--- src/rtl/cse_x25_axilite_master.sv ---
// Single-outstanding AXI-Lite master: turns a simple valid/ready request into one
// AXI-Lite write or read, then returns the captured response on a valid/ready port.
module cse_x25_axilite_master #(
  parameter int axi_addr_width_p = 32,
  parameter int axi_data_width_p = 32
) (
  input  logic                        clk_i,
  input  logic                        reset_i,

  input  logic                        req_valid_i,
  output logic                        req_ready_o,
  input  logic                        req_we_i,
  input  logic [axi_addr_width_p-1:0] req_addr_i,
  input  logic [axi_data_width_p-1:0] req_data_i,

  output logic                        rsp_valid_o,
  input  logic                        rsp_ready_i,
  output logic [axi_data_width_p-1:0] rsp_data_o,
  output logic [1:0]                  rsp_resp_o,
  output logic                        rsp_err_o,
  output logic                        rsp_we_o,

  output logic [axi_addr_width_p-1:0] axi_awaddr_o,
  output logic                        axi_awvalid_o,
  input  logic                        axi_awready_i,
  output logic [axi_data_width_p-1:0] axi_wdata_o,
  output logic                        axi_wvalid_o,
  input  logic                        axi_wready_i,
  input  logic [1:0]                  axi_bresp_i,
  input  logic                        axi_bvalid_i,
  output logic                        axi_bready_o,
  output logic [axi_addr_width_p-1:0] axi_araddr_o,
  output logic                        axi_arvalid_o,
  input  logic                        axi_arready_i,
  input  logic [axi_data_width_p-1:0] axi_rdata_i,
  input  logic [1:0]                  axi_rresp_i,
  input  logic                        axi_rvalid_i,
  output logic                        axi_rready_o
);

  typedef enum logic [2:0] {
    IDLE,
    WR_ADDR_DATA,
    WR_RESP,
    RD_ADDR,
    RD_DATA,
    RESP
  } state_e;

  state_e                      state_q, state_d;
  logic                        we_q, we_d;
  logic [axi_addr_width_p-1:0] addr_q, addr_d;
  logic [axi_data_width_p-1:0] wdata_q, wdata_d;
  logic                        aw_pend_q, aw_pend_d;
  logic                        w_pend_q, w_pend_d;
  logic [axi_data_width_p-1:0] rsp_data_q, rsp_data_d;
  logic [1:0]                  rsp_resp_q, rsp_resp_d;
  logic                        aw_done, w_done;

  always_ff @(posedge clk_i) begin
    if (reset_i) begin
      state_q    <= IDLE;
      we_q       <= 1'b0;
      addr_q     <= '0;
      wdata_q    <= '0;
      aw_pend_q  <= 1'b0;
      w_pend_q   <= 1'b0;
      rsp_data_q <= '0;
      rsp_resp_q <= 2'b00;
    end else begin
      state_q    <= state_d;
      we_q       <= we_d;
      addr_q     <= addr_d;
      wdata_q    <= wdata_d;
      aw_pend_q  <= aw_pend_d;
      w_pend_q   <= w_pend_d;
      rsp_data_q <= rsp_data_d;
      rsp_resp_q <= rsp_resp_d;
    end
  end

  always_comb begin
    state_d       = state_q;
    we_d          = we_q;
    addr_d        = addr_q;
    wdata_d       = wdata_q;
    aw_pend_d     = aw_pend_q;
    w_pend_d      = w_pend_q;
    rsp_data_d    = rsp_data_q;
    rsp_resp_d    = rsp_resp_q;
    req_ready_o   = 1'b0;
    rsp_valid_o   = 1'b0;
    axi_awvalid_o = 1'b0;
    axi_wvalid_o  = 1'b0;
    axi_bready_o  = 1'b0;
    axi_arvalid_o = 1'b0;
    axi_rready_o  = 1'b0;
    aw_done       = 1'b0;
    w_done        = 1'b0;

    case (state_q)
      IDLE: begin
        req_ready_o = !reset_i;
        if (req_valid_i) begin
          we_d      = req_we_i;
          addr_d    = req_addr_i;
          wdata_d   = req_we_i ? req_data_i : '0;
          aw_pend_d = req_we_i;
          w_pend_d  = req_we_i;
          state_d   = req_we_i ? WR_ADDR_DATA : RD_ADDR;
        end
      end

      // AW and W complete independently; each pending flag drops after its own handshake.
      WR_ADDR_DATA: begin
        axi_awvalid_o = aw_pend_q;
        axi_wvalid_o  = w_pend_q;
        aw_done       = !aw_pend_q || axi_awready_i;
        w_done        = !w_pend_q || axi_wready_i;
        if (aw_pend_q && axi_awready_i) aw_pend_d = 1'b0;
        if (w_pend_q && axi_wready_i)   w_pend_d  = 1'b0;
        if (aw_done && w_done) state_d = WR_RESP;
      end

      WR_RESP: begin
        axi_bready_o = 1'b1;
        if (axi_bvalid_i) begin
          rsp_resp_d = axi_bresp_i;
          rsp_data_d = '0;
          state_d    = RESP;
        end
      end

      RD_ADDR: begin
        axi_arvalid_o = 1'b1;
        if (axi_arready_i) state_d = RD_DATA;
      end

      RD_DATA: begin
        axi_rready_o = 1'b1;
        if (axi_rvalid_i) begin
          rsp_data_d = axi_rdata_i;
          rsp_resp_d = axi_rresp_i;
          state_d    = RESP;
        end
      end

      RESP: begin
        rsp_valid_o = 1'b1;
        if (rsp_ready_i) state_d = IDLE;
      end

      default: state_d = IDLE;
    endcase
  end

  assign axi_awaddr_o = addr_q;
  assign axi_araddr_o = addr_q;
  assign axi_wdata_o  = wdata_q;
  assign rsp_data_o   = rsp_data_q;
  assign rsp_resp_o   = rsp_resp_q;
  assign rsp_err_o    = rsp_resp_q[1];
  assign rsp_we_o     = we_q;

endmodule

--- config.mk ---
export PLATFORM = asap7
export DESIGN_NAME = cse_x25_axilite_master
export DESIGN_NICKNAME = d
export VERILOG_FILES = /design/src/rtl/cse_x25_axilite_master.sv
export SDC_FILE = /design/constraint.sdc
export NUM_CORES = 1
export LEC_CHECK = 0
export ABC_CLOCK_PERIOD_IN_PS = 520
export BUFFER_PORTS_ARGS = -buffer_cell BUFx2_ASAP7_75t_R
export CORE_MARGIN = 1
export CORE_UTILIZATION = 53
export CORNER = WC
export DETAILED_ROUTE_END_ITERATION = 7
export GPL_ROUTABILITY_DRIVEN = 0
export PLACE_DENSITY = 0.91
export SETUP_SLACK_MARGIN = 50.0
export SLEW_MARGIN = 20
export SYNTH_ARGS = -nofsm -noshare
export SYNTH_HDL_FRONTEND = slang
export SYNTH_SLANG_ARGS = --single-unit
--- constraint.sdc ---
# times in ps, capacitances in fF
create_clock -name clk_i -period 520 [get_ports clk_i]
set_input_delay 26 -clock clk_i [delete_from_list [all_inputs] [get_ports clk_i]]
set_output_delay 26 -clock clk_i [all_outputs]
set_load 1 [all_outputs]
==> impl_metrics.csv, run 1 <==
group,metric,value,unit
timing,fin_skew,6.84,ps
worst_setup_path,crit_required,597,ps
grt,grt_pass1_vias,6234,
pwr,finalPower,0.000707,W
logic_synthesis,synth_cell_types,24,
hold_path,worstHoldEndpoint,"state_q[1]",
floorplanning,rows,42,
worst_setup_path,rrSetupSlack,67,ps
logic_synthesis,yosysMostFrequentCell,"INVx1",
pwr,switchingPower,0.000228,W
routing,post_drt_wl_per_cell,1.89,um
final_layout,fin_util,74.3,%
grt,grt_max_degree,45,
routing,wl_m2,619,um
worst_setup_path,critical-path-slowest-cell,"DFFHQNx2",
place,dp_worst_setup_slack,71.6,ps
logic_synthesis,syn-instance-count,622,
worst_setup_path,timing.rr.end,"rsp_data_o[5]",
hold_path,hold_path_depth,5,
grt,overflow,0,
floorplanning,die_height,13.7,um
logic_synthesis,synthTopCellsByArea,"DFFHQNx1 42%, BUFx2 9.9%, AO21x1 8.1%, INVx1 6.4%, OA211x2 5.7%",
timing,fmax,2.21,GHz
clock_network,cts_buffers,9,
pwr,peakVddDrop,0.00338,V
clock_network,clock-sinks,104,
routing,dr.max_layer_used,"M7",
timing,period_share,87.2,%
routing,avgViaCountPerCell,6.35,
final_layout,fin_nets,1029,
logic_synthesis,yosysWarnings,1,
worst_setup_path,crit_family,"buffers and inverters",
clock_network,cts_max_level,3,
clock_network,cts_tree,"built",
final_layout,drive_gt1_share,56.3,%
clock_network,root_buffer,"BUFx4",
timing,holdWs,2.22,ps
worst_setup_path,crit_chain,"INVx2 > AND4x1 > BUFx4 > NAND2x1 > OA21x2 > NOR2x1 > BUFx2",
logic_synthesis,ys.flop_type,"DFFHQNx1",
timing,hold_viol,0,
pwr,switching_share,32.3,%
clock_network,cts_buffer_depth,2,
hold_path,hp-class,"in -> reg",
final_layout,nFillCells,549,
logic_synthesis,synth_nets,732,
routing,drc_errors,0,
pwr,p_int,0.000477,W
floorplanning,die_area,187,sq um
timing,fin_tns_setup,0,ps
timing,tightest_slew,232,ps
worst_setup_path,slowest_delay,130,ps
job,maxCapViolations,0,
outcome,outcome,"completed",
worst_setup_path,cp-start-kind,"flip-flop",
timing,slew_violations,0,
logic_synthesis,netlist.top_cell.by_area,"DFFHQNx1",
hold_path,hp-start,"axi_arready_i",
logic_synthesis,syn_area,72.2,sq um
worst_setup_path,ff2ff_path_depth,7,
worst_setup_path,cp_max_fo,32,
logic_synthesis,seq_area_frac_synth,42.0,%
final_layout,syn_to_final_growth,35.4,%
routing,via_count,6400,
clock_network,path_clk_slew,45,ps
logic_synthesis,synth_top_area_share,42.0,%
place,dp_hpwl,1270,um
routing,finalWirelength,1910,um
grt,grt_pass1_wl,2900,um
floorplanning,ios,249,
worst_setup_path,crit_arrival,530,ps
logic_synthesis,synth-async-reset-ratio,0,%
routing,firstDrtPassIters,4,
pwr,pwr-share-comb,43.1,%
timing,fin_ws,66.7,ps
worst_setup_path,critPathBufInv,3,
pwr,powerDensity,7230,mW/mm^2
logic_synthesis,synth_common_cells,"105 x INVx1, 104 x DFFHQNx1, 98 x BUFx2",
routing,drt_iter0_markers,120,
pwr,p_seq_share,37.5,%
pwr,clkPwrFrac,19.5,%
worst_setup_path,critPathCaptureType,"flip-flop",
floorplanning,initial_core_util,54.9,%
clock_network,cts_setup_buffers,0,
final_layout,diodes,0,
floorplanning,die_x,13.7,um
grt,globalRouteTotalUtil,12.1,%
routing,m4WireLength,265,um
pwr,p_leak,1360,nW
timing,setup_viol,0,
logic_synthesis,ys_ff_latch,104,
place,io_buffers,248,
timing,rsz0062_at_grt,"no",
timing,fin_crit,453,ps
logic_synthesis,avgSynthCellArea,0.116,sq um
worst_setup_path,crit_type,"reg -> reg",
timing,slew_headroom,27.6,%
floorplanning,core_region_area,132,sq um
routing,route.m3.wl,903,um
worst_setup_path,timing.rr.start,"state_q[2]",
routing,ant_nets,0,
clock_network,clk_latency,95,ps
[worst reg2reg max path: cells and delay by family (launching register included)]
family	cells	stage delay, ps
simple gates	3	112
flops	1	130
buf+inv	3	158
compound gates	1	36
[repair_timing]
item | in CTS | in global routing
endpoints found under the hold margin | 96 | 12
hold buffers | 125 | 12
resized for setup | 0 | 3
setup endpoints to repair | 0 | 35
[power groups by stage]
stage	registers [W]	logic, W	clock network [W]
after floorplan	0.000268	0.000251	0
after global routing	0.000266	0.000318	0.000144
after global placement	0.000273	0.000279	0
after detailed placement	0.000273	0.000285	0
final	0.000265	0.000304	0.000138
after CTS	0.000264	0.000299	0.000138
[metrics by stage]
stage,instances,area [sq um]
after global routing,1008,97.8
after detailed placement,855,85.1
after global placement,855,85.1
after floorplan,622,72.2
after CTS,996,96.8
final,1008,97.8
[cell type report]
type | instances | area, sq um | share of cell area, %
flip-flops and latches | 104 | 30.3 | 31.0
inverters | 106 | 4.67 | 4.77
multi-input cells | 305 | 29.0 | 29.6
well taps | 84 | 2.45 | 2.51
repair buffers | 393 | 28.7 | 29.4
clock inverters | 3 | 0.262 | 0.268
clock buffers | 13 | 2.35 | 2.40
[metal layers]
layer,up-vias,global-route usage (%)
M7,-,0.157
M3,555,24.2
M2,3201,24.3
M6,2,0
M4,153,5.40
M1,2487,-
M5,2,5.18
[flip-flops by register name (all words and copies together) (netlist names)]
| register | cells |
|---|---|
| axi_araddr_o | 32 |
| axi_wdata_o | 32 |
| rsp_data_o | 32 |
| state_q | 3 |
| rsp_resp_o | 2 |
| aw_pend_q | 1 |
| rsp_we_o | 1 |
| w_pend_q | 1 |
[cell usage in the layout, fill, tap and decap left out]
cell,n
INVx2,2
AOI21x1,4
OA21x2,33
DFFHQNx2,1
BUFx2,389
AND3x1,36
INVx3,2
OR2x2,3
AOI211x1,2
OA211x2,35
AO21x1,67
OR4x1,2
AND2x4,4
OR3x1,4
INVx1,104
OAI21x1,4
INVx6,1
NAND2x1,37
BUFx4,10
BUFx24,3
NOR2x1,37
AND4x1,3
AND2x2,32
DFFHQNx1,103
AO32x1,1
OA22x2,1
BUFx4f,1
BUFx3,3
[worst max-delay path by stage]
stage | start | to | slack, ps | cells past startpoint
6_report | state_q[2] | rsp_data_o[5] | 67 | 7
5_1_grt | state_q[2] | rsp_data_o[28] | 52 | 6
4_1_cts | state_q[2] | rsp_data_o[5] | 57 | 7
3_5_place_dp | state_q[1] | rsp_we_o | 72 | 5
3_3_place_gp | state_q[1] | axi_wdata_o[1] | 84 | 5
2_1_floorplan | state_q[1] | axi_wdata_o[10] | 147 | 7
[cells by family after synthesis]
family | count (synthesis) | share of synthesized area, %
AOI/OAI and AO/OA | 147 | 20.6
buffers and inverters | 213 | 17.9
DFF | 104 | 42.0
and+or+nand+nor | 158 | 19.5
Power figures use the tool's default switching activity.
==> inputs of run 2 (changes only) <==
- ABC_CLOCK_PERIOD_IN_PS: 520 -> 365
- BUFFER_PORTS_ARGS: -buffer_cell BUFx2_ASAP7_75t_R -> default
- CORE_UTILIZATION: 53 -> 55
- DONT_BUFFER_PORTS: default -> 1
- PLACE_DENSITY: 0.91 -> 0.8
- clock period: 520 -> 365 ps (I/O delays scaled with it)
==> impl_metrics.csv, run 2 (synthesis results as in run 1) <==
group,metric,value,unit
place,io_buffers,0,
floorplanning,die_height,13.5,um
timing,setup_viol,6,
timing,fin_ws,-3.90,ps
pwr,p_leak,1160,nW
worst_setup_path,cp-start-kind,"flip-flop",
grt,globalRouteTotalUtil,11.1,%
routing,drc_errors,0,
timing,fmax,2.71,GHz
floorplanning,rows,42,
worst_setup_path,slowest_delay,88,ps
timing,tightest_slew,197,ps
routing,via_count,5566,
floorplanning,core_region_area,129,sq um
clock_network,clk_latency,95,ps
final_layout,drive_gt1_share,46.7,%
floorplanning,initial_core_util,55.9,%
place,dp_hpwl,1040,um
worst_setup_path,crit_type,"reg -> reg",
routing,post_drt_wl_per_cell,2.11,um
outcome,violations,"hold timing, setup timing",
place,placed_area,68.3,sq um
worst_setup_path,critPathBufInv,2,
worst_setup_path,path_common_cell,"AND2x4",
clock_network,cts_buffers,9,
routing,ant_nets,0,
clock_network,cts_buffer_depth,2,
grt,grt_max_degree,47,
worst_setup_path,cp_max_fo,18,
routing,drt_iter0_markers,127,
timing,fin_skew,5.25,ps
timing,rsz0062_at_grt,"yes",
worst_setup_path,crit_family,"simple AND/OR/NAND/NOR gates",
worst_setup_path,crit_required,443,ps
final_layout,fin_nets,844,
timing,period_share,101,%
clock_network,path_clk_slew,42,ps
final_layout,mostFrequentLayoutCells,"176 x BUFx2, 104 x DFFHQNx1, 101 x INVx1, 66 x AO21x1",
clock_network,root_buffer,"BUFx4",
floorplanning,die_x,13.5,um
worst_setup_path,critical-path-slowest-cell,"DFFHQNx1",
timing,slew_headroom,38.3,%
job,maxCapViolations,0,
timing,fin_tns_setup,-8.71,ps
final_layout,finish.instance_area,86.9,sq um
timing,slew_violations,0,
pwr,finalPower,0.000978,W
timing,fin_crit,369,ps
clock_network,clock-sinks,104,
pwr,peakVddDrop,0.00418,V
routing,avgViaCountPerCell,6.76,
grt,overflow,0,
routing,firstDrtPassIters,4,
final_layout,syn_to_final_growth,20.3,%
hold_path,hp-class,"in -> reg",
worst_setup_path,crit_arrival,447,ps
routing,finalWirelength,1740,um
floorplanning,die_area,181,sq um
place,dp_worst_setup_slack,7.20,ps
clock_network,cts_max_level,3,
final_layout,layout_commonest_cell,"BUFx2",
final_layout,diodes,0,
pwr,powerDensity,11300,mW/mm^2
timing,holdWs,-89.3,ps
grt,grt_pass1_wl,2520,um
timing,hold_viol,39,
worst_setup_path,crit_chain,"BUFx3 > AND2x4 > AND2x4 > BUFx12f > AND3x1 > AO21x1 > AND2x2",
grt,grt_pass1_vias,5177,
clock_network,cts_tree,"built",
floorplanning,ios,249,
worst_setup_path,critPathCaptureType,"flip-flop",
outcome,outcome,"finished with violations",
-- run 2: per-stage QoR --
stage,util (%),std cells,hold slack [ps]
2_1_floorplan,-,622,33.1
3_3_place_gp,52.8,619,21.0
3_5_place_dp,52.8,619,20.8
4_1_cts,64.0,782,-90.1
5_1_grt,67.2,823,-97.7
6_report,67.2,823,-89.3
-- run 2: timing repair --
action / in CTS / in global routing
cloned: 5 / 0
gates resized for setup: 52 / 18
endpoints found under the hold margin: 103 / 62
setup endpoints to repair: 111 / 111
setup buffers: 10 / 8
pin swaps: 13 / 6
hold buffers: 132 / 33
-- run 2: final cells by class --
cell class	instances	area, sq um
multi-input combinational	305	29.6
sequential	104	30.3
fill	585	42.4
timing repair buffer	208	17.6
tap	84	2.45
clock buffer	14	1.95
inverter	106	4.77
clock inverter	2	0.175
-- run 2: worst paths after layout --
kind	from	endpoint	slack [ps]	depth (start not counted)
worst max-delay path	state_q[1]	axi_wdata_o[15]	-4	7
worst min-delay path	reset_i	state_q[1]	-89	1
worst max register to register	state_q[1]	axi_wdata_o[15]	-4	7
worst min register to register	rsp_resp_o[1]	rsp_resp_o[1]	88	1
-- run 2: report_power, final --
| group | internal (W) | switching [W] |
|---|---|---|
| registers | 0.000354 | 0.0000189 |
| clock network | 0.0000826 | 0.0000858 |
| logic | 0.000222 | 0.000212 |
-- run 2: layer usage --
layer | GRT usage (%) | routed length [um] | vias up | part of all wire [%]
M5 | 5.29 | 126 | 3 | 7.2
M7 | 0 | 0 | - | 0
M3 | 21.4 | 801 | 532 | 46
M4 | 5.90 | 242 | 170 | 14
M6 | 0 | 3 | 2 | 0.17
M1 | - | - | 2117 | -
M2 | 22.0 | 565 | 2742 | 32
==> inputs of run 3 (changes only) <==
- CAP_MARGIN: default -> 40
- SETUP_SLACK_MARGIN: 50.0 -> 40.0
==> impl_metrics.csv, run 3 (synthesis results as in run 1) <==
group,metric,value,unit
final_layout,syn_to_final_growth,33.9,%
job,maxCapViolations,0,
worst_setup_path,crit_type,"reg -> reg",
final_layout,drive_gt1_share,54.1,%
timing,fin_tns_setup,-18.4,ps
floorplanning,ios,249,
worst_setup_path,timing.rr.end,"rsp_data_o[18]",
timing,fin_ws,-5.85,ps
hold_path,hp-class,"in -> reg",
final_layout,diodes,0,
clock_network,cts_buffer_depth,2,
timing,slew_violations,0,
routing,drc_errors,0,
pwr,peakVddDrop,0.00372,V
clock_network,cts_tree,"built",
pwr,p_leak,1300,nW
routing,via_count,6341,
timing,fin_skew,7.14,ps
worst_setup_path,crit_cells,7,
grt,overflow,0,
place,dp_worst_setup_slack,-14.2,ps
outcome,violations,"setup timing",
clock_network,clock-sinks,104,
floorplanning,die_x,13.5,um
worst_setup_path,crit_arrival,466,ps
timing,slew_headroom,38.2,%
clock_network,cts_max_level,3,
final_layout,mostFrequentLayoutCells,"287 x BUFx2, 104 x DFFHQNx1, 102 x INVx1, 66 x AO21x1, 37 x NOR2x1",
worst_setup_path,critPathBufInv,3,
worst_setup_path,critical-path-slowest-cell,"DFFHQNx1",
timing,fmax,2.70,GHz
floorplanning,core_region_area,129,sq um
routing,drt_iter0_markers,124,
final_layout,layout_commonest_cell,"BUFx2",
worst_setup_path,ff2ff_path_depth,7,
final_layout,multiInputGateArea,29.4,sq um
worst_setup_path,crit_path_start,"state_q[2]",
worst_setup_path,critPathCaptureType,"flip-flop",
routing,avgViaCountPerCell,6.71,
worst_setup_path,rrSetupSlack,-6,ps
timing,setup_viol,9,
final_layout,ff_latch_area,30.3,sq um
worst_setup_path,timing.rr.start,"state_q[2]",
clock_network,clk_latency,97,ps
timing,fin_crit,371,ps
routing,ant_nets,0,
clock_network,cts_buffers,9,
routing,finalWirelength,2060,um
clock_network,root_buffer,"BUFx4",
timing,period_share,102,%
grt,grt_pass1_vias,5257,
worst_setup_path,crit_family,"flip-flops",
grt,grt_max_degree,53,
worst_setup_path,slowest_delay,99,ps
worst_setup_path,endpoint,"rsp_data_o[18]",
routing,post_drt_wl_per_cell,2.18,um
place,io_buffers,0,
worst_setup_path,cp_max_fo,8,
floorplanning,rows,42,
timing,tightest_slew,198,ps
routing,firstDrtPassIters,4,
pwr,powerDensity,10600,mW/mm^2
worst_setup_path,path_common_cell,"BUFx6f",
floorplanning,initial_core_util,55.9,%
worst_setup_path,cp-start-kind,"flip-flop",
grt,grt_pass1_wl,2530,um
final_layout,fin_nets,966,
floorplanning,die_area,181,sq um
timing,rsz0062_at_grt,"yes",
worst_setup_path,crit_required,460,ps
timing,hold_viol,0,
final_layout,nFillCells,491,
outcome,outcome,"finished with violations",
clock_network,path_clk_slew,45,ps
floorplanning,die_height,13.5,um
worst_setup_path,crit_chain,"BUFx6f > INVx5 > AND4x2 > AO21x2 > BUFx6f > OA21x2 > NOR2x1",
grt,globalRouteTotalUtil,11.0,%
place,dp_hpwl,1070,um
[run 3: cell count changes in the layout (fill, tap and decap cells not counted), sizes merged]
cell  delta
INV      +3
BUF    +119
[run 3: routing by layer]
metal / up-vias / track usage, % / wire length, um / share of wire, %
M1: 2361 / - / - / -
M2: 3215 / 21.1 / 621 / 30
M5: 0 / 4.39 / 123 / 6.0
M7: - / 0 / 0 / 0
M6: 0 / 0 / 0 / 0
M4: 180 / 6.06 / 271 / 13
M3: 585 / 22.2 / 1040 / 51
[run 3: through the flow]
step | power [W] | std cells | utilization (%) | instance area, sq um | hold WS [ps]
2_1_floorplan | 0.000751 | 622 | - | 72.8 | 33.1
3_3_place_gp | 0.000715 | 624 | 53.3 | 68.8 | 22.8
3_5_place_dp | 0.000721 | 624 | 53.3 | 68.8 | 22.8
4_1_cts | 0.000937 | 786 | 64.4 | 83.2 | -38.2
5_1_grt | 0.00105 | 945 | 74.8 | 96.7 | 0.193
6_report | 0.00102 | 945 | 74.8 | 96.7 | 6.68
[run 3: worst min-delay path by stage]
stage | cells past startpoint | slack [ps] | to | from
floorplan | 2 | 33 | state_q[0] | reset_i
global placement | 1 | 23 | state_q[1] | reset_i
detailed placement | 1 | 23 | state_q[1] | reset_i
global route | 4 | 0.2 | w_pend_q | axi_wready_i
finish | 4 | 7 | w_pend_q | axi_wready_i
CTS | 2 | -38 | axi_araddr_o[3] | req_addr_i[3]
[run 3: cell type report]
| class | count | area share (%) |
|---|---|---|
| Sequential cell | 104 | 31.4 |
| Timing Repair Buffer | 330 | 28.8 |
| Clock buffer | 11 | 1.48 |
| Tap cell | 84 | 2.53 |
| Inverter | 106 | 4.93 |
| Multi-Input combinational cell | 305 | 30.5 |
| Clock inverter | 5 | 0.468 |
[run 3: timing repair]
item,in CTS,in global routing
pin swaps,6,18
setup buffers,10,4
endpoints found under the setup margin,109,111
cloned,4,8
hold buffers,132,147
hold endpoints to repair,103,90
[run 3: worst register-to-register path: cells and delay by family (launching register included)]
family,cells,stage delay [ps]
buf+inv,3,98
compound gates,2,95
flops,1,99
simple gates,2,77
[run 3: power by group]
part           leakage [nW]  internal, W  switching [W]
combinational           992     0.000259       0.000231
clock                  33.1    0.0000647      0.0000909
sequential              274     0.000354      0.0000201
